--- config.mk ---
export PLATFORM = ihp-sg13g2
export DESIGN_NAME = id_stage_flat
export DESIGN_NICKNAME = d
export VERILOG_FILES = /design/src/rtl/id_stage_if.sv /design/src/rtl/id_stage.sv /design/src/flat_wrapper.sv
export SDC_FILE = /design/constraint.sdc
export NUM_CORES = 1
export LEC_CHECK = 0
export BUFFER_PORTS_ARGS = -buffer_cell sg13g2_buf_1
export CAP_MARGIN = 20
export CELL_PAD_IN_SITES_DETAIL_PLACEMENT = 0
export CELL_PAD_IN_SITES_GLOBAL_PLACEMENT = 1
export CORE_UTILIZATION = 40
export CTS_CLUSTER_DIAMETER = 100
export DETAILED_ROUTE_END_ITERATION = 6
export MAX_ROUTING_LAYER = Metal4
export PLACE_DENSITY = 0.93
export SLEW_MARGIN = 15
export SYNTH_ARGS = -nofsm -noshare
export SYNTH_HDL_FRONTEND = slang
export SYNTH_SLANG_ARGS = --single-unit
--- constraint.sdc ---
create_clock -name clk -period 4.4 [get_ports clk]
set_input_delay 0.88 -clock clk [delete_from_list [all_inputs] [get_ports clk]]
set_output_delay 0.88 -clock clk [all_outputs]
set_load 0.01 [all_outputs]
--- src/rtl/id_stage_if.sv ---
// IF/ID, register-file and ID/EX signal bundle for the MIPS decode stage.
// The slave side is the decode stage; the master side is the surrounding pipeline.
interface id_stage_if #(
    parameter int PC_W = 32
);
    logic            if_valid;
    logic [31:0]     if_instr;
    logic [PC_W-1:0] if_pc;
    logic            ex_flush;
    logic [4:0]      R_addr_A;
    logic [4:0]      R_addr_B;
    logic [31:0]     rdata_A;
    logic [31:0]     rdata_B;
    logic            stall;
    logic            ex_valid;
    logic [PC_W-1:0] ex_pc;
    logic [31:0]     ex_rs_data;
    logic [31:0]     ex_rt_data;
    logic [31:0]     ex_imm;
    logic [4:0]      ex_rs;
    logic [4:0]      ex_rt;
    logic [4:0]      ex_wr_addr;
    logic [2:0]      ex_alu_op;
    logic            ex_alu_src;
    logic            ex_mem_read;
    logic            ex_mem_write;
    logic            ex_reg_write;
    logic            ex_branch;
    logic            ex_illegal;

    modport master (
        output if_valid, if_instr, if_pc, ex_flush, rdata_A, rdata_B,
        input  R_addr_A, R_addr_B, stall,
        input  ex_valid, ex_pc, ex_rs_data, ex_rt_data, ex_imm, ex_rs, ex_rt,
               ex_wr_addr, ex_alu_op, ex_alu_src, ex_mem_read, ex_mem_write,
               ex_reg_write, ex_branch, ex_illegal
    );

    modport slave (
        input  if_valid, if_instr, if_pc, ex_flush, rdata_A, rdata_B,
        output R_addr_A, R_addr_B, stall,
        output ex_valid, ex_pc, ex_rs_data, ex_rt_data, ex_imm, ex_rs, ex_rt,
               ex_wr_addr, ex_alu_op, ex_alu_src, ex_mem_read, ex_mem_write,
               ex_reg_write, ex_branch, ex_illegal
    );
endinterface

--- src/rtl/id_stage.sv ---
// MIPS instruction decode stage: decode, load-use hazard detection and the ID/EX
// pipeline register.
module id_stage #(
    parameter int PC_W = 32
) (
    input  logic     clk,
    input  logic     rst,
    id_stage_if.slave bus
);
    localparam logic [2:0] ALU_ADD = 3'd0, ALU_SUB = 3'd1, ALU_AND = 3'd2,
                           ALU_OR  = 3'd3, ALU_SLT = 3'd4, ALU_LUI = 3'd5;

    function automatic logic signed [31:0] sext16(input logic [15:0] v);
        return 32'(signed'(v));
    endfunction

    logic [5:0]  op, funct;
    logic [4:0]  rs, rt, rd;
    logic        is_nop, legal, writes, uses_rs, uses_rt;
    logic        d_alu_src, d_mem_read, d_mem_write, d_branch;
    logic [2:0]  d_alu_op;
    logic [4:0]  d_wr_addr;
    logic [31:0] d_imm;
    logic        bubble;

    assign op    = bus.if_instr[31:26];
    assign rs    = bus.if_instr[25:21];
    assign rt    = bus.if_instr[20:16];
    assign rd    = bus.if_instr[15:11];
    assign funct = bus.if_instr[5:0];

    assign bus.R_addr_A = rs;
    assign bus.R_addr_B = rt;

    always_comb begin
        is_nop      = (bus.if_instr == 32'h0);
        legal       = 1'b0;
        writes      = 1'b0;
        uses_rt     = 1'b0;
        d_alu_op    = ALU_ADD;
        d_alu_src   = 1'b0;
        d_mem_read  = 1'b0;
        d_mem_write = 1'b0;
        d_branch    = 1'b0;
        d_wr_addr   = 5'd0;
        d_imm       = 32'h0;
        if (!is_nop) begin
            unique case (op)
                6'b000000: begin
                    legal   = 1'b1;
                    unique case (funct)
                        6'b100000: d_alu_op = ALU_ADD;
                        6'b100010: d_alu_op = ALU_SUB;
                        6'b100100: d_alu_op = ALU_AND;
                        6'b100101: d_alu_op = ALU_OR;
                        6'b101010: d_alu_op = ALU_SLT;
                        default:   legal    = 1'b0;
                    endcase
                    writes    = legal;
                    uses_rt   = legal;
                    d_wr_addr = legal ? rd : 5'd0;
                end
                6'b001000: begin
                    legal = 1'b1; writes = 1'b1; d_alu_src = 1'b1; d_wr_addr = rt;
                    d_imm = sext16(bus.if_instr[15:0]);
                end
                6'b001100: begin
                    legal = 1'b1; writes = 1'b1; d_alu_src = 1'b1; d_wr_addr = rt;
                    d_alu_op = ALU_AND; d_imm = {16'h0, bus.if_instr[15:0]};
                end
                6'b001101: begin
                    legal = 1'b1; writes = 1'b1; d_alu_src = 1'b1; d_wr_addr = rt;
                    d_alu_op = ALU_OR; d_imm = {16'h0, bus.if_instr[15:0]};
                end
                6'b001111: begin
                    legal = 1'b1; writes = 1'b1; d_alu_src = 1'b1; d_wr_addr = rt;
                    d_alu_op = ALU_LUI; d_imm = {bus.if_instr[15:0], 16'h0};
                end
                6'b100011: begin
                    legal = 1'b1; writes = 1'b1; d_alu_src = 1'b1; d_wr_addr = rt;
                    d_mem_read = 1'b1; d_imm = sext16(bus.if_instr[15:0]);
                end
                6'b101011: begin
                    legal = 1'b1; d_alu_src = 1'b1; d_mem_write = 1'b1; uses_rt = 1'b1;
                    d_imm = sext16(bus.if_instr[15:0]);
                end
                6'b000100: begin
                    legal = 1'b1; d_branch = 1'b1; uses_rt = 1'b1; d_alu_op = ALU_SUB;
                    d_imm = sext16(bus.if_instr[15:0]);
                end
                default: legal = 1'b0;
            endcase
        end
        uses_rs = legal && (op != 6'b001111);
    end

    // A load in EX whose destination feeds this instruction holds IF/ID for one cycle.
    assign bus.stall = bus.if_valid && bus.ex_valid && bus.ex_mem_read &&
                       (bus.ex_wr_addr != 5'd0) && !bus.ex_flush &&
                       ((uses_rs && rs == bus.ex_wr_addr) || (uses_rt && rt == bus.ex_wr_addr));

    assign bubble = bus.ex_flush || bus.stall || !bus.if_valid;

    // ID/EX pipeline register
    always_ff @(posedge clk) begin
        if (rst || bubble) begin
            bus.ex_valid     <= rst ? 1'b0 : 1'b0;
            bus.ex_pc        <= '0;
            bus.ex_rs_data   <= '0;
            bus.ex_rt_data   <= '0;
            bus.ex_imm       <= '0;
            bus.ex_rs        <= '0;
            bus.ex_rt        <= '0;
            bus.ex_wr_addr   <= '0;
            bus.ex_alu_op    <= '0;
            bus.ex_alu_src   <= 1'b0;
            bus.ex_mem_read  <= 1'b0;
            bus.ex_mem_write <= 1'b0;
            bus.ex_reg_write <= 1'b0;
            bus.ex_branch    <= 1'b0;
            bus.ex_illegal   <= 1'b0;
        end else begin
            bus.ex_valid     <= 1'b1;
            bus.ex_pc        <= bus.if_pc;
            bus.ex_rs_data   <= bus.rdata_A;
            bus.ex_rt_data   <= bus.rdata_B;
            bus.ex_imm       <= d_imm;
            bus.ex_rs        <= rs;
            bus.ex_rt        <= rt;
            bus.ex_wr_addr   <= d_wr_addr;
            bus.ex_alu_op    <= d_alu_op;
            bus.ex_alu_src   <= d_alu_src;
            bus.ex_mem_read  <= d_mem_read;
            bus.ex_mem_write <= d_mem_write;
            bus.ex_reg_write <= writes && (d_wr_addr != 5'd0);
            bus.ex_branch    <= d_branch;
            bus.ex_illegal   <= !legal && !is_nop;
        end
    end
endmodule

--- src/flat_wrapper.sv ---
// flat-port wrapper written by rule: the top's interface ports become plain ports
module id_stage_flat 
#(
    parameter int PC_W = 32
)
  (clk, rst, bus_if_valid, bus_if_instr, bus_if_pc, bus_ex_flush, bus_rdata_A, bus_rdata_B, bus_R_addr_A, bus_R_addr_B, bus_stall, bus_ex_valid, bus_ex_pc, bus_ex_rs_data, bus_ex_rt_data, bus_ex_imm, bus_ex_rs, bus_ex_rt, bus_ex_wr_addr, bus_ex_alu_op, bus_ex_alu_src, bus_ex_mem_read, bus_ex_mem_write, bus_ex_reg_write, bus_ex_branch, bus_ex_illegal);
  id_stage_if #(.PC_W(PC_W)) bus_i ();
  input  logic clk;
  input  logic rst;
  input wire logic [$bits(bus_i.if_valid)-1:0] bus_if_valid;
  input wire logic [$bits(bus_i.if_instr)-1:0] bus_if_instr;
  input wire logic [$bits(bus_i.if_pc)-1:0] bus_if_pc;
  input wire logic [$bits(bus_i.ex_flush)-1:0] bus_ex_flush;
  input wire logic [$bits(bus_i.rdata_A)-1:0] bus_rdata_A;
  input wire logic [$bits(bus_i.rdata_B)-1:0] bus_rdata_B;
  output wire logic [$bits(bus_i.R_addr_A)-1:0] bus_R_addr_A;
  output wire logic [$bits(bus_i.R_addr_B)-1:0] bus_R_addr_B;
  output wire logic [$bits(bus_i.stall)-1:0] bus_stall;
  output wire logic [$bits(bus_i.ex_valid)-1:0] bus_ex_valid;
  output wire logic [$bits(bus_i.ex_pc)-1:0] bus_ex_pc;
  output wire logic [$bits(bus_i.ex_rs_data)-1:0] bus_ex_rs_data;
  output wire logic [$bits(bus_i.ex_rt_data)-1:0] bus_ex_rt_data;
  output wire logic [$bits(bus_i.ex_imm)-1:0] bus_ex_imm;
  output wire logic [$bits(bus_i.ex_rs)-1:0] bus_ex_rs;
  output wire logic [$bits(bus_i.ex_rt)-1:0] bus_ex_rt;
  output wire logic [$bits(bus_i.ex_wr_addr)-1:0] bus_ex_wr_addr;
  output wire logic [$bits(bus_i.ex_alu_op)-1:0] bus_ex_alu_op;
  output wire logic [$bits(bus_i.ex_alu_src)-1:0] bus_ex_alu_src;
  output wire logic [$bits(bus_i.ex_mem_read)-1:0] bus_ex_mem_read;
  output wire logic [$bits(bus_i.ex_mem_write)-1:0] bus_ex_mem_write;
  output wire logic [$bits(bus_i.ex_reg_write)-1:0] bus_ex_reg_write;
  output wire logic [$bits(bus_i.ex_branch)-1:0] bus_ex_branch;
  output wire logic [$bits(bus_i.ex_illegal)-1:0] bus_ex_illegal;
  assign bus_i.if_valid = bus_if_valid;
  assign bus_i.if_instr = bus_if_instr;
  assign bus_i.if_pc = bus_if_pc;
  assign bus_i.ex_flush = bus_ex_flush;
  assign bus_i.rdata_A = bus_rdata_A;
  assign bus_i.rdata_B = bus_rdata_B;
  assign bus_R_addr_A = bus_i.R_addr_A;
  assign bus_R_addr_B = bus_i.R_addr_B;
  assign bus_stall = bus_i.stall;
  assign bus_ex_valid = bus_i.ex_valid;
  assign bus_ex_pc = bus_i.ex_pc;
  assign bus_ex_rs_data = bus_i.ex_rs_data;
  assign bus_ex_rt_data = bus_i.ex_rt_data;
  assign bus_ex_imm = bus_i.ex_imm;
  assign bus_ex_rs = bus_i.ex_rs;
  assign bus_ex_rt = bus_i.ex_rt;
  assign bus_ex_wr_addr = bus_i.ex_wr_addr;
  assign bus_ex_alu_op = bus_i.ex_alu_op;
  assign bus_ex_alu_src = bus_i.ex_alu_src;
  assign bus_ex_mem_read = bus_i.ex_mem_read;
  assign bus_ex_mem_write = bus_i.ex_mem_write;
  assign bus_ex_reg_write = bus_i.ex_reg_write;
  assign bus_ex_branch = bus_i.ex_branch;
  assign bus_ex_illegal = bus_i.ex_illegal;
  id_stage #(.PC_W(PC_W)) u_core (.clk(clk), .rst(rst), .bus(bus_i));
endmodule
## Word-level counts from Yosys, hierarchy flattened

Cells that the tools add are included.

| storage, ports and cells | value |
|---|---|
| register bits | 153 |
| memory bits (writable) | 0 |
| memories kept | 0 |
| output and inout port bits | 164 |
| bits of input ports | 132 |
| latch bits | 0 |
| ROM bits | 0 |
| logic and storage cells | 80 |

| operators by class | value |
|---|---|
| $add $sub $neg | 0 |
| multiply operators | 0 |
| multiplexer cells | 20 |
| shift operators | 0 |
| divide/modulo/power cells | 0 |
| magnitude comparators | 0 |
| bitwise operators | 0 |
| reductions and logical operators | 30 |
| equal/unequal tests | 15 |

Operators with widths:

| cell | count |
|---|---|
| $pmux W32 S3 | 1 |
| $eq A6 B6 Y1 const B | 7 |
| $logic_not A32 Y1 | 1 |
| $eq A6 B4 Y1 const B | 4 |
| $pmux W3 S5 | 1 |
| $pmux W3 S4 | 1 |
| $mux W1 | 11 |
| $eq A5 B5 Y1 | 2 |
| $logic_and A1 B1 Y1 | 10 |
| $mux W5 | 2 |
| $pmux W5 S2 | 1 |
| $reduce_bool A5 Y1 | 2 |
| $reduce_or A5 Y1 | 2 |
| $reduce_or A7 Y1 | 1 |
| $eq A6 B3 Y1 const B | 1 |
| $logic_not A6 Y1 | 1 |
| $ne A6 B4 Y1 const B | 1 |
| $pmux W1 S2 | 3 |
| $reduce_or A2 Y1 | 3 |
| $reduce_or A6 Y1 | 1 |
| $logic_not A1 Y1 | 4 |
| $logic_or A1 B1 Y1 | 4 |
| $reduce_or A4 Y1 | 1 |

## Logic depth before layout (Yosys ltp)

Gate-level depths: netlist of the first run.

| depth | value |
|---|---|
| depth after elaboration | 15 |
| gate-level depth with buffers | 12 |
| depth with buffers taken out | 7 |

## Least setup slack after synthesis of the first run

No wires, ideal clock.

| path | value |
|---|---|
| path kind | input-to-output |
| start point | in bus_if_instr[26] |
| end point | out bus_stall |
| buffers on the path | 3 |
| required time | 3.520 ns |
| path slack | 1.759 ns |
| data arrival time | 1.761 ns |
| cell stages on the path | 8 |
| cell sequence | buf_8 -> nor3_2 -> and4_1 -> and3_1 -> buf_8 -> o21ai_1 -> o21ai_1 -> buf_2 |

| on the way | value |
|---|---|
| longest elaborated chain between the ends | 8 |
| elaborated cells on any way between the ends | 21 |
| classes of those cells | 8 x eq/ne; 4 x mux; 9 x reduce/logical |

Ends and longest elaborated chain:

| item | RTL line | text |
|---|---|---|
| start: declaration | flat_wrapper.sv:11 | `input wire logic [$bits(bus_i.if_instr)-1:0] bus_if_instr;` |
| $eq A6 B4 Y1 (tied with other cells) | id_stage.sv:48 | `unique case (op)` |
| $reduce_or A7 Y1 (no source line) | - |  |
| $pmux W1 S2 | id_stage.sv:48 |  |
| $mux W1 | id_stage.sv:47 | `if (!is_nop) begin` |
| $logic_and A1 B1 Y1 | id_stage.sv:94 | `uses_rs = legal && (op != 6'b001111);` |
| $logic_and A1 B1 Y1 | id_stage.sv:100 | `((uses_rs && rs == bus.ex_wr_addr) \|\| (uses_rt && rt == bus.ex_wr_addr));` |
| $logic_or A1 B1 Y1 (*) | id_stage.sv:100 |  |
| $logic_and A1 B1 Y1 (*) | id_stage.sv:99 | `(bus.ex_wr_addr != 5'd0) && !bus.ex_flush &&` |
| end: declaration | flat_wrapper.sv:18 | `output wire logic [$bits(bus_i.stall)-1:0] bus_stall;` |

Mark *: on every way between the ends. The rest lies on a longest branch, timed or not.

## Final worst setup path of the first run

| path | value |
|---|---|
| start point | in bus_if_instr[27] |
| end point | out bus_stall |

Same word-level chain as after synthesis.

==> results.tsv, run 1 <==
metric	value	unit
slack of the critical path	1.495	ns
n_taps	0	
crit start category	primary input	
warnings from Yosys	1	
Final ANT Viol Nets	0	
Antenna diodes	0	
leading area contributor after synthesis	dfrbpq_1	
post-layout minimum cycle time	2.905	ns
worst slew pin tran	0.2899	ns
xor and xnor area share after synthesis	0.01504	
P_leak	750.8	nW
Hold Crit Start	u_core.bus.ex_valid$_DFF_P_	
hold-fix buffers at CTS	0	
GR Util Metal4	0.001922	
setup violators final	0	
CTS tree	done	
max-fanout violation count	1	
die area	0.03917	mm²
Yosys top cell area share	0.7061	
synth top area cells	dfrbpq_1, and2_1, nor2_1, and4_1, a21oi_1	
Max Slew Vio Count	0	
CP Data Arrival Time	2.03	ns
top post-synthesis cells by count	dfrbpq_1, and2_1, nor2_1	
fin crit share	0.6603	
worst reg2reg endpoint	u_core.bus.ex_rs_data[8]$_SDFF_PP0_	
Metal2 global-route usage	0.2203	
Synth Area per Inst	22.49	µm²
vias in the first global route	4933	
Max IR drop VDD	0.003100	V
final std cells w/o fill	970	
post-synthesis mux area share	0.001709	
dpl ws	1.497	ns
Worst Clk Skew	0.005798	ns
I/O Pins	296	
first-pass detailed-route iteration total	4	
fillers	1340	
failing checks	fanout limit	
global router's overall resource usage	0.1302	
Mapped Area	0.01062	mm²
initial antenna violation count	0	
CTS H-Tree Depth	5	
sequential element share of the synthesized area	0.7061	
DR iter-0 viols	269	
routed vias	4632	
Final Hold Vio Count	0	
drt wl/cell	28.49	µm
RR Startpoint	u_core.bus.ex_wr_addr[2]$_SDFF_PP0_	
Core Region	0.02576	mm²
Worst Path Max Fanout	8	
clock network power share	0.431	
largest family of logic cells by synthesized area	simple AND/OR/NAND/NOR gates	
IO buf count	295	
Reg area	0.007495	mm²
Mapped Cells	472	
status	complete, but fails checks	
clock root cell	buf_8	
Initial Util	0.4122	
Internal Power	3.046	mW
global routing's busiest layer	Metal2	
Core Rows	42	
Net Switching	557.8	µW
CTS sink cnt	153	
WP data required	3.52	ns
hold path depth	4	
Reg power frac	0.533	
global-route wire length before repair	39880	µm
Simple-Gate Fraction of Synth Area	0.1936	
Worst Hold Endpoint	u_core.bus.ex_mem_read$_SDFF_PP0_	
synth-to-layout area growth	43.55	%
GP Congestion	0.7470	
die extent in y	197.9	µm
count leader, synth	dfrbpq_1	
Multi-input gate area	0.002656	mm²
setup TNS	0	ns
Skew-Pair Late Insertion Delay	0.37	ns
nets	1097	
R2R depth	12	
DR DRC count	0	
Rel. slew slack	0.8844	
RSZ-0062 raised after global routing	false	
largest net degree at the start of global routing	17	
Worst setup EP type	output port	
clock buffer count from CTS	49	
Die X	197.9	µm
share of layout cells above drive strength 1	0.05464	
Worst R2R Setup Slack	2.48	ns
HPWL after DPL	22480	µm
total gr overflow	0	
worst hold path class	reg2reg	
Post-CTS Setup Bufs	0	
CTS max path bufs	3	
number of distinct library cells after synthesis	34	
fmax	344.2	MHz
vias per cell	4.775	
clock slew at reported path FFs	0.03	ns
Setup CP Type	in2out	
post-synthesis compound-gate area fraction	0.03979	
Sw Ratio	0.1547	
dpl cells	914	
post_cts resized	0	
drt total wl	27640	µm
FF+latch count, synth	153	
pwr dens	236.5	mW/mm²
Logic pwr share	0.036	
Most used DFF post-synth	dfrbpq_1	
maxcap violations	0	
GR Layer Usage Metal3	0.1601	
==> per-layer routing <==
metal	share of wire	routed length, µm
Metal5	0	0
Metal4	0.023	636
Metal3	0.48	13380
Metal2	0.49	13630
==> metrics by stage <==
| stage | instance area [µm²] | total power, mW | util | hold WS [ns] |
|---|---|---|---|---|
| 2_1_floorplan | 11720 | 2.000 | - | 0.5751 |
| 3_3_place_gp | 13700 | 2.060 | 0.5318 | 0.6425 |
| 3_5_place_dp | 13700 | 2.063 | 0.5318 | 0.6241 |
| 4_1_cts | 15240 | 3.618 | 0.5916 | 0.6290 |
| 5_1_grt | 15240 | 3.698 | 0.5916 | 0.6218 |
| 6_report | 15240 | 3.605 | 0.5916 | 0.6379 |
==> critical path: stages <==
cell	delay, ns
buf_1	0.12
nor3_2	0.18
and4_1	0.21
and3_1	0.23
o21ai_1	0.12
o21ai_1	0.13
buf_1	0.16
==> final cells by class <==
cell class	count	area share
Sequential cell	153	0.4918
Multi-Input combinational cell	272	0.1743
Timing Repair Buffer	327	0.1557
Clock buffer	49	0.09870
Tie cell	153	0.07287
Inverter	9	0.004048
Clock inverter	7	0.002500
==> power by group through the flow <==
stage          clock, mW  combinational [mW]  sequential (mW)
6_report            1.55               0.129             1.92
5_1_grt             1.63               0.146             1.92
4_1_cts             1.57               0.128             1.92
3_5_place_dp           0               0.126             1.94
3_3_place_gp           0               0.124             1.94
2_1_floorplan          0              0.0579             1.94
==> cells by family (layout without fill, tap and decap cells) <==
family / count (synthesis) / after routing
flops: 153 / 153
xor+xnor: 11 / 11
mux: 1 / 1
buf+inv: 46 / 392
other cells: 1 / 153
simple gates: 217 / 217
compound gates: 43 / 43
==> registers in the layout, indices dropped and copies added (netlist names), 3 cells and up <==
name and flops:
u_core.bus.ex_alu_op 3, u_core.bus.ex_imm 32, u_core.bus.ex_pc 32, u_core.bus.ex_rs 5, u_core.bus.ex_rs_data 32, u_core.bus.ex_rt 5, u_core.bus.ex_rt_data 32, u_core.bus.ex_wr_addr 5
==> placed cells by master (no fill, tap or decap), types with 3 or more instances in the layout <==
cell type / n
inv_1: 15
dfrbpq_1: 153
nand2b_1: 4
nor4_1: 14
buf_1: 327
nand4_1: 7
or2_1: 3
and2_1: 109
nor2b_1: 4
a21oi_1: 22
a22oi_1: 8
buf_16: 16
nor2_1: 34
and4_1: 15
nand3_1: 4
tiehi: 153
buf_8: 33
xor2_1: 10
o21ai_1: 9
nor3_1: 9
nand2_1: 5
==> worst max path at each step <==
stage | from | end | slack (ns)
after floorplan | bus_if_instr[26] | bus_stall | 1.76
after global placement | bus_if_instr[27] | bus_stall | 1.52
after detailed placement | bus_if_instr[27] | bus_stall | 1.50
after CTS | bus_if_instr[27] | bus_stall | 1.49
after global routing | bus_if_instr[28] | bus_stall | 1.33
final | bus_if_instr[27] | bus_stall | 1.49
Power figures use the tool's default switching activity.
==> run 2, diff against run 1 <==
--- a/config.mk
+++ b/config.mk
@@ -9,11 +9,11 @@
 export CAP_MARGIN = 20
 export CELL_PAD_IN_SITES_DETAIL_PLACEMENT = 0
 export CELL_PAD_IN_SITES_GLOBAL_PLACEMENT = 1
-export CORE_UTILIZATION = 40
+export CORE_UTILIZATION = 38
 export CTS_CLUSTER_DIAMETER = 100
 export DETAILED_ROUTE_END_ITERATION = 6
 export MAX_ROUTING_LAYER = Metal4
-export PLACE_DENSITY = 0.93
+export PLACE_DENSITY = 0.89
 export SLEW_MARGIN = 15
 export SYNTH_ARGS = -nofsm -noshare
 export SYNTH_HDL_FRONTEND = slang
==> constraint.sdc (replaced) <==
create_clock -name clk -period 2.9 [get_ports clk]
set_input_delay 0.58 -clock clk [delete_from_list [all_inputs] [get_ports clk]]
set_output_delay 0.58 -clock clk [all_outputs]
set_load 0.01 [all_outputs]
==> run 2 against run 1 <==
Against the previous run: the run still ends with fanout limit unresolved; routed wire length is 4.1% lower; clock skew grew 0.00057 ns; first-iteration DRC count shrank 25%; via count is 2.4% lower; clock-buffer cell count is the same; combinational power grew 51%; critical path depth unchanged; core utilization fell by 2.8 points; sequential cell count is the same; critical endpoint unchanged; highest routed layer unchanged.
==> results.tsv, run 2 (same netlist as run 1, synthesis figures left out) <==
metric	value	unit	change
setup TNS	0	ns	unchanged
slack of the critical path	0.6012	ns	-0.8935 ns
setup violators final	0		unchanged
crit-path cells	buf_1, nor3_2, and4_1, and3_1, o21ai_1, o21ai_1, buf_1		
Tot Pwr	5.455	mW	+51%
CP max stage cell	and3_1		
worst slew pin tran	0.2905	ns	+0.0006294 ns
Worst Path Max Fanout	8		unchanged
global-route wire length before repair	39080	µm	-2.0%
share of layout cells above drive strength 1	0.05453		-0.0001124
drt wl/cell	27.27	µm	-4.3%
vias in the first global route	4906		-0.55%
global router's overall resource usage	0.1217		-0.008568
post-layout minimum cycle time	2.299	ns	
Max Slew Vio Count	0		unchanged
Rel. slew slack	0.8841		about the same
Final Hold Vio Count	0		unchanged
Worst setup EP type	output port		
Core Rows	43		+2.4%
WP data required	2.32	ns	-1.20 ns
Post-CTS Setup Bufs	0		unchanged
status	complete, but fails checks		
crit start category	primary input		
n_taps	0		unchanged
CTS H-Tree Depth	5		unchanged
fillers	1447		+8.0%
IO buf count	295		unchanged
clock root cell	buf_8		
RSZ-0062 raised after global routing	false		
clock slew at reported path FFs	0.03	ns	about the same
CTS sink cnt	153		unchanged
final hold slack	0.3497	ns	-0.2881 ns
CP Buf/Inv Count	2		unchanged
post_cts resized	0		unchanged
DR iter-0 viols	202		-25%
Skew-Pair Late Insertion Delay	0.37	ns	about the same
failing checks	fanout limit		
hold-fix buffers at CTS	0		unchanged
HPWL after DPL	21900	µm	-2.6%
largest net degree at the start of global routing	17		unchanged
drt total wl	26510	µm	-4.1%
pwr dens	357.6	mW/mm²	+51%
maxcap violations	0		unchanged
Worst Clk Skew	0.006368	ns	+0.0005696 ns
Antenna diodes	0		unchanged
CTS tree	done		
worst hold path class	in2reg		
Largest delay share family, worst path	simple AND/OR/NAND/NOR gates		
final core utilization	0.5634		-0.02821
P_leak	828.9	nW	+10%
CTS max path bufs	3		unchanged
routed vias	4519		-2.4%
I/O Pins	296		unchanged
dpl ws	0.6195	ns	-0.8780 ns
Initial Util	0.3921		-0.02003
DR DRC count	0		unchanged
Final ANT Viol Nets	0		unchanged
clock buffer count from CTS	49		unchanged
first-pass detailed-route iteration total	4		unchanged
CP Data Arrival Time	1.72	ns	-0.31 ns
most frequent cells in the layout	buf_1, dfrbpq_1, tiehi		
nets	1099		+0.18%
die extent in y	202.1	µm	+2.1%
fin crit share	0.7927		
initial antenna violation count	0		unchanged
Setup CP Type	in2out		
total gr overflow	0		unchanged
Max IR drop VDD	0.005757	V	+86%
vias per cell	4.649		-2.6%
Core Region	0.02707	mm²	+5.1%
Die X	202.1	µm	+2.1%
Crit path largest cell delay	0.23	ns	about the same
die area	0.04086	mm²	+4.3%
GP Congestion	0.7525		+0.74%
synth-to-layout area growth	43.69	%	about the same
most common cell after layout, fill and taps aside	buf_1		
fmax	435.0	MHz	
max-fanout violation count	1		unchanged
run 2: layout make-up:
cell class	instances	area [µm²]	share of cell area
Clock buffer	49	1504	0.09861
Tie cell	153	1110	0.07280
Timing Repair Buffer	329	2388	0.1565
Multi-Input combinational cell	272	2656	0.1741
Sequential cell	153	7495	0.4914
Inverter	9	61.69	0.004044
Clock inverter	7	38.10	0.002498
run 2: report_power, final:
group / total [mW] / internal (mW) / switching [mW]
clock network: 2.34 / 1.64 / 0.703
logic: 0.195 / 0.0718 / 0.123
registers: 2.92 / 2.91 / 0.00585
total: 5.45 / 4.62 / 0.832
run 2: worst paths after layout:
path	cells past startpoint	slack (ns)	start	to
setup / recovery	7	0.60	bus_if_instr[27]	bus_stall
hold / removal	2	0.35	bus_if_pc[31]	u_core.bus.ex_pc[31]$_SDFF_PP0_
setup reg to reg	10	1.24	u_core.bus.ex_wr_addr[2]$_SDFF_PP0_	u_core.bus.ex_rs_data[18]$_SDFF_PP0_
hold reg to reg	4	0.67	u_core.bus.ex_valid$_DFF_P_	u_core.bus.ex_wr_addr[1]$_SDFF_PP0_
run 2: metal layers:
metal   wire length (µm)  up-vias  GRT usage
Metal1                 -     2534          -
Metal2             13780     1940     0.2124
Metal3             12360       45     0.1433
Metal4               360        0   0.002705
Metal5                 0        -          -
run 2: worst register-to-register path: cells and delay by family (launching register included):
| kind | cells | stage delay [ns] |
|---|---|---|
| buffers and inverters | 4 | 0.52 |
| AO/OA/AOI/OAI | 1 | 0.07 |
| AND/OR/NAND/NOR | 5 | 0.74 |
| flip-flops | 1 | 0.22 |
run 2: metrics by stage:
step	cells	instance area, µm²
floorplan	624	11720
global placement	916	13710
detailed placement	916	13710
CTS	972	15250
global route	972	15250
finish	972	15250
==> run 3, diff against run 2 <==
--- a/config.mk
+++ b/config.mk
@@ -9,11 +9,11 @@
 export CAP_MARGIN = 20
 export CELL_PAD_IN_SITES_DETAIL_PLACEMENT = 0
 export CELL_PAD_IN_SITES_GLOBAL_PLACEMENT = 1
-export CORE_UTILIZATION = 38
+export CORE_UTILIZATION = 34
 export CTS_CLUSTER_DIAMETER = 100
 export DETAILED_ROUTE_END_ITERATION = 6
 export MAX_ROUTING_LAYER = Metal4
-export PLACE_DENSITY = 0.89
+export PLACE_DENSITY = 0.85
 export SLEW_MARGIN = 15
 export SYNTH_ARGS = -nofsm -noshare
 export SYNTH_HDL_FRONTEND = slang
==> constraint.sdc (replaced) <==
create_clock -name clk -period 1.85 [get_ports clk]
set_input_delay 0.37 -clock clk [delete_from_list [all_inputs] [get_ports clk]]
set_output_delay 0.37 -clock clk [all_outputs]
set_load 0.01 [all_outputs]
==> run 3 against run 2 <==
Against the previous run: clock-buffer cell count stayed put; first-iteration DRC count is 8.4% lower; sequential cell count stayed put; global-route usage is 1.1 points lower; critical path depth stayed put; critical endpoint unchanged; the run still ends with fanout limit unresolved; clock power is 58% higher; via count is 1.4% higher; total power is 57% higher; largest power group unchanged; final cell count is 1.9% higher; die area is 9.7% higher.
==> results.tsv, run 3 (same netlist as run 1, synthesis figures left out) <==
metric	value	unit	change
CP Buf/Inv Count	2		unchanged
synth-to-layout area growth	45.39	%	
final core utilization	0.5039		-0.05952
clock buffer count from CTS	49		unchanged
die extent in y	211.7	µm	+4.7%
max-fanout violation count	1		unchanged
post-layout minimum cycle time	1.730	ns	
RSZ-0062 raised after global routing	false		
CTS sink cnt	153		unchanged
Worst setup EP type	output port		
IO buf count	295		unchanged
Layout Cell Area excl Fill	0.01544	mm²	+1.2%
Max IR drop VDD	0.005524	V	-4.0%
clock root cell	buf_8		
Rel. slew slack	0.8655		-0.01868
GR Util Metal4	0.001087		-0.001618
Skew-Pair Late Insertion Delay	0.37	ns	about the same
I/O Pins	296		unchanged
fmax	578.0	MHz	
slack of the critical path	0.1200	ns	-0.4812 ns
GR Layer Usage Metal3	0.1320		-0.01129
CTS max path bufs	3		unchanged
most frequent cells in the layout	buf_1, dfrbpq_1, tiehi		
Post-DP Area	0.01389	mm²	+1.3%
first-pass detailed-route iteration total	4		unchanged
pwr dens	555.3	mW/mm²	+55%
Worst Path Max Fanout	8		unchanged
worst slew pin tran	0.3373	ns	+0.04683 ns
share of layout cells above drive strength 1	0.05960		+0.005069
Final Hold Vio Count	0		unchanged
Max Slew Vio Count	0		unchanged
global router's overall resource usage	0.1103		-0.01139
drt wl/cell	27.15	µm	-0.44%
Worst Clk Skew	0.006966	ns	+0.0005985 ns
Tot Pwr	8.571	mW	+57%
GP Congestion	0.6779		-9.9%
setup TNS	0	ns	unchanged
Core Region	0.03063	mm²	+13%
Core Rows	46		+7.0%
dpl cells	934		+2.0%
Final ANT Viol Nets	0		unchanged
Setup CP Type	in2out		
WP data required	1.48	ns	-0.84 ns
setup violators final	0		unchanged
initial antenna violation count	0		unchanged
routed vias	4583		+1.4%
Largest delay share family, worst path	compound AO/OA/AOI/OAI gates		
final std cells w/o fill	990		+1.9%
largest net degree at the start of global routing	17		unchanged
CTS tree	done		
global-route wire length before repair	38810	µm	-0.70%
status	complete, but fails checks		
worst hold path class	in2reg		
clock slew at reported path FFs	0.03	ns	about the same
nets	1117		+1.6%
Die X	211.7	µm	+4.7%
vias in the first global route	4872		-0.69%
Worst path depth	7		unchanged
vias per cell	4.629		-0.43%
hold-fix buffers at CTS	0		unchanged
final hold slack	0.1467	ns	-0.2030 ns
fin crit share	0.9352		
CP Data Arrival Time	1.36	ns	-0.36 ns
DR DRC count	0		unchanged
crit start category	primary input		
post_cts resized	0		unchanged
Metal2 global-route usage	0.1914		-0.02100
maxcap violations	0		unchanged
hold path depth	2		unchanged
CP max stage cell	nand3b_1		
failing checks	fanout limit		
die area	0.04482	mm²	+9.7%
R2R depth	8		-2
Crit path largest cell delay	0.20	ns	-0.03 ns
crit-path cells	buf_1, nand3b_1, a21o_1, a21oi_1, o21ai_1, o21ai_1, buf_1		
HPWL after DPL	22430	µm	+2.5%
drt total wl	26880	µm	+1.4%
Antenna diodes	0		unchanged
Post-CTS Setup Bufs	0		unchanged
total gr overflow	0		unchanged
n_taps	0		unchanged
CTS H-Tree Depth	5		unchanged
Initial Util	0.3466		-0.04555
most common cell after layout, fill and taps aside	buf_1		
DR iter-0 viols	185		-8.4%
dpl ws	0.08054	ns	-0.5390 ns
P_leak	1031	nW	+24%
global routing's busiest layer	Metal2		
run 3: layout make-up:
class / count / area (µm²)
sequential: 153 / 7495
fill: 1770 / 15200
timing repair buffer: 347 / 2569
clock inverter: 7 / 38.10
inverter: 9 / 61.69
clock buffer: 49 / 1504
tie: 153 / 1110
multi-input combinational: 272 / 2656
run 3: power breakdown:
group	switching, mW	internal [mW]	total, mW
logic	0.192	0.121	0.313
clock network	1.12	2.57	3.69
registers	0.00899	4.56	4.57
total	1.32	7.25	8.57
run 3: final timing paths:
check / startpoint / to / slack (ns)
worst min register to register: u_core.bus.ex_mem_read$_SDFF_PP0_ / u_core.bus.ex_mem_read$_SDFF_PP0_ / 0.69
worst max register to register: u_core.bus.ex_wr_addr[0]$_SDFF_PP0_ / u_core.bus.ex_imm[17]$_SDFF_PP0_ / 0.38
worst max-delay path: bus_if_instr[27] / bus_stall / 0.12
worst min-delay path: bus_rdata_B[8] / u_core.bus.ex_rt_data[8]$_SDFF_PP0_ / 0.15
run 3: metal layers:
layer,wire (µm),vias up
Metal1,-,2572
Metal2,13840,1946
Metal3,12420,65
Metal4,614,0
Metal5,0,-
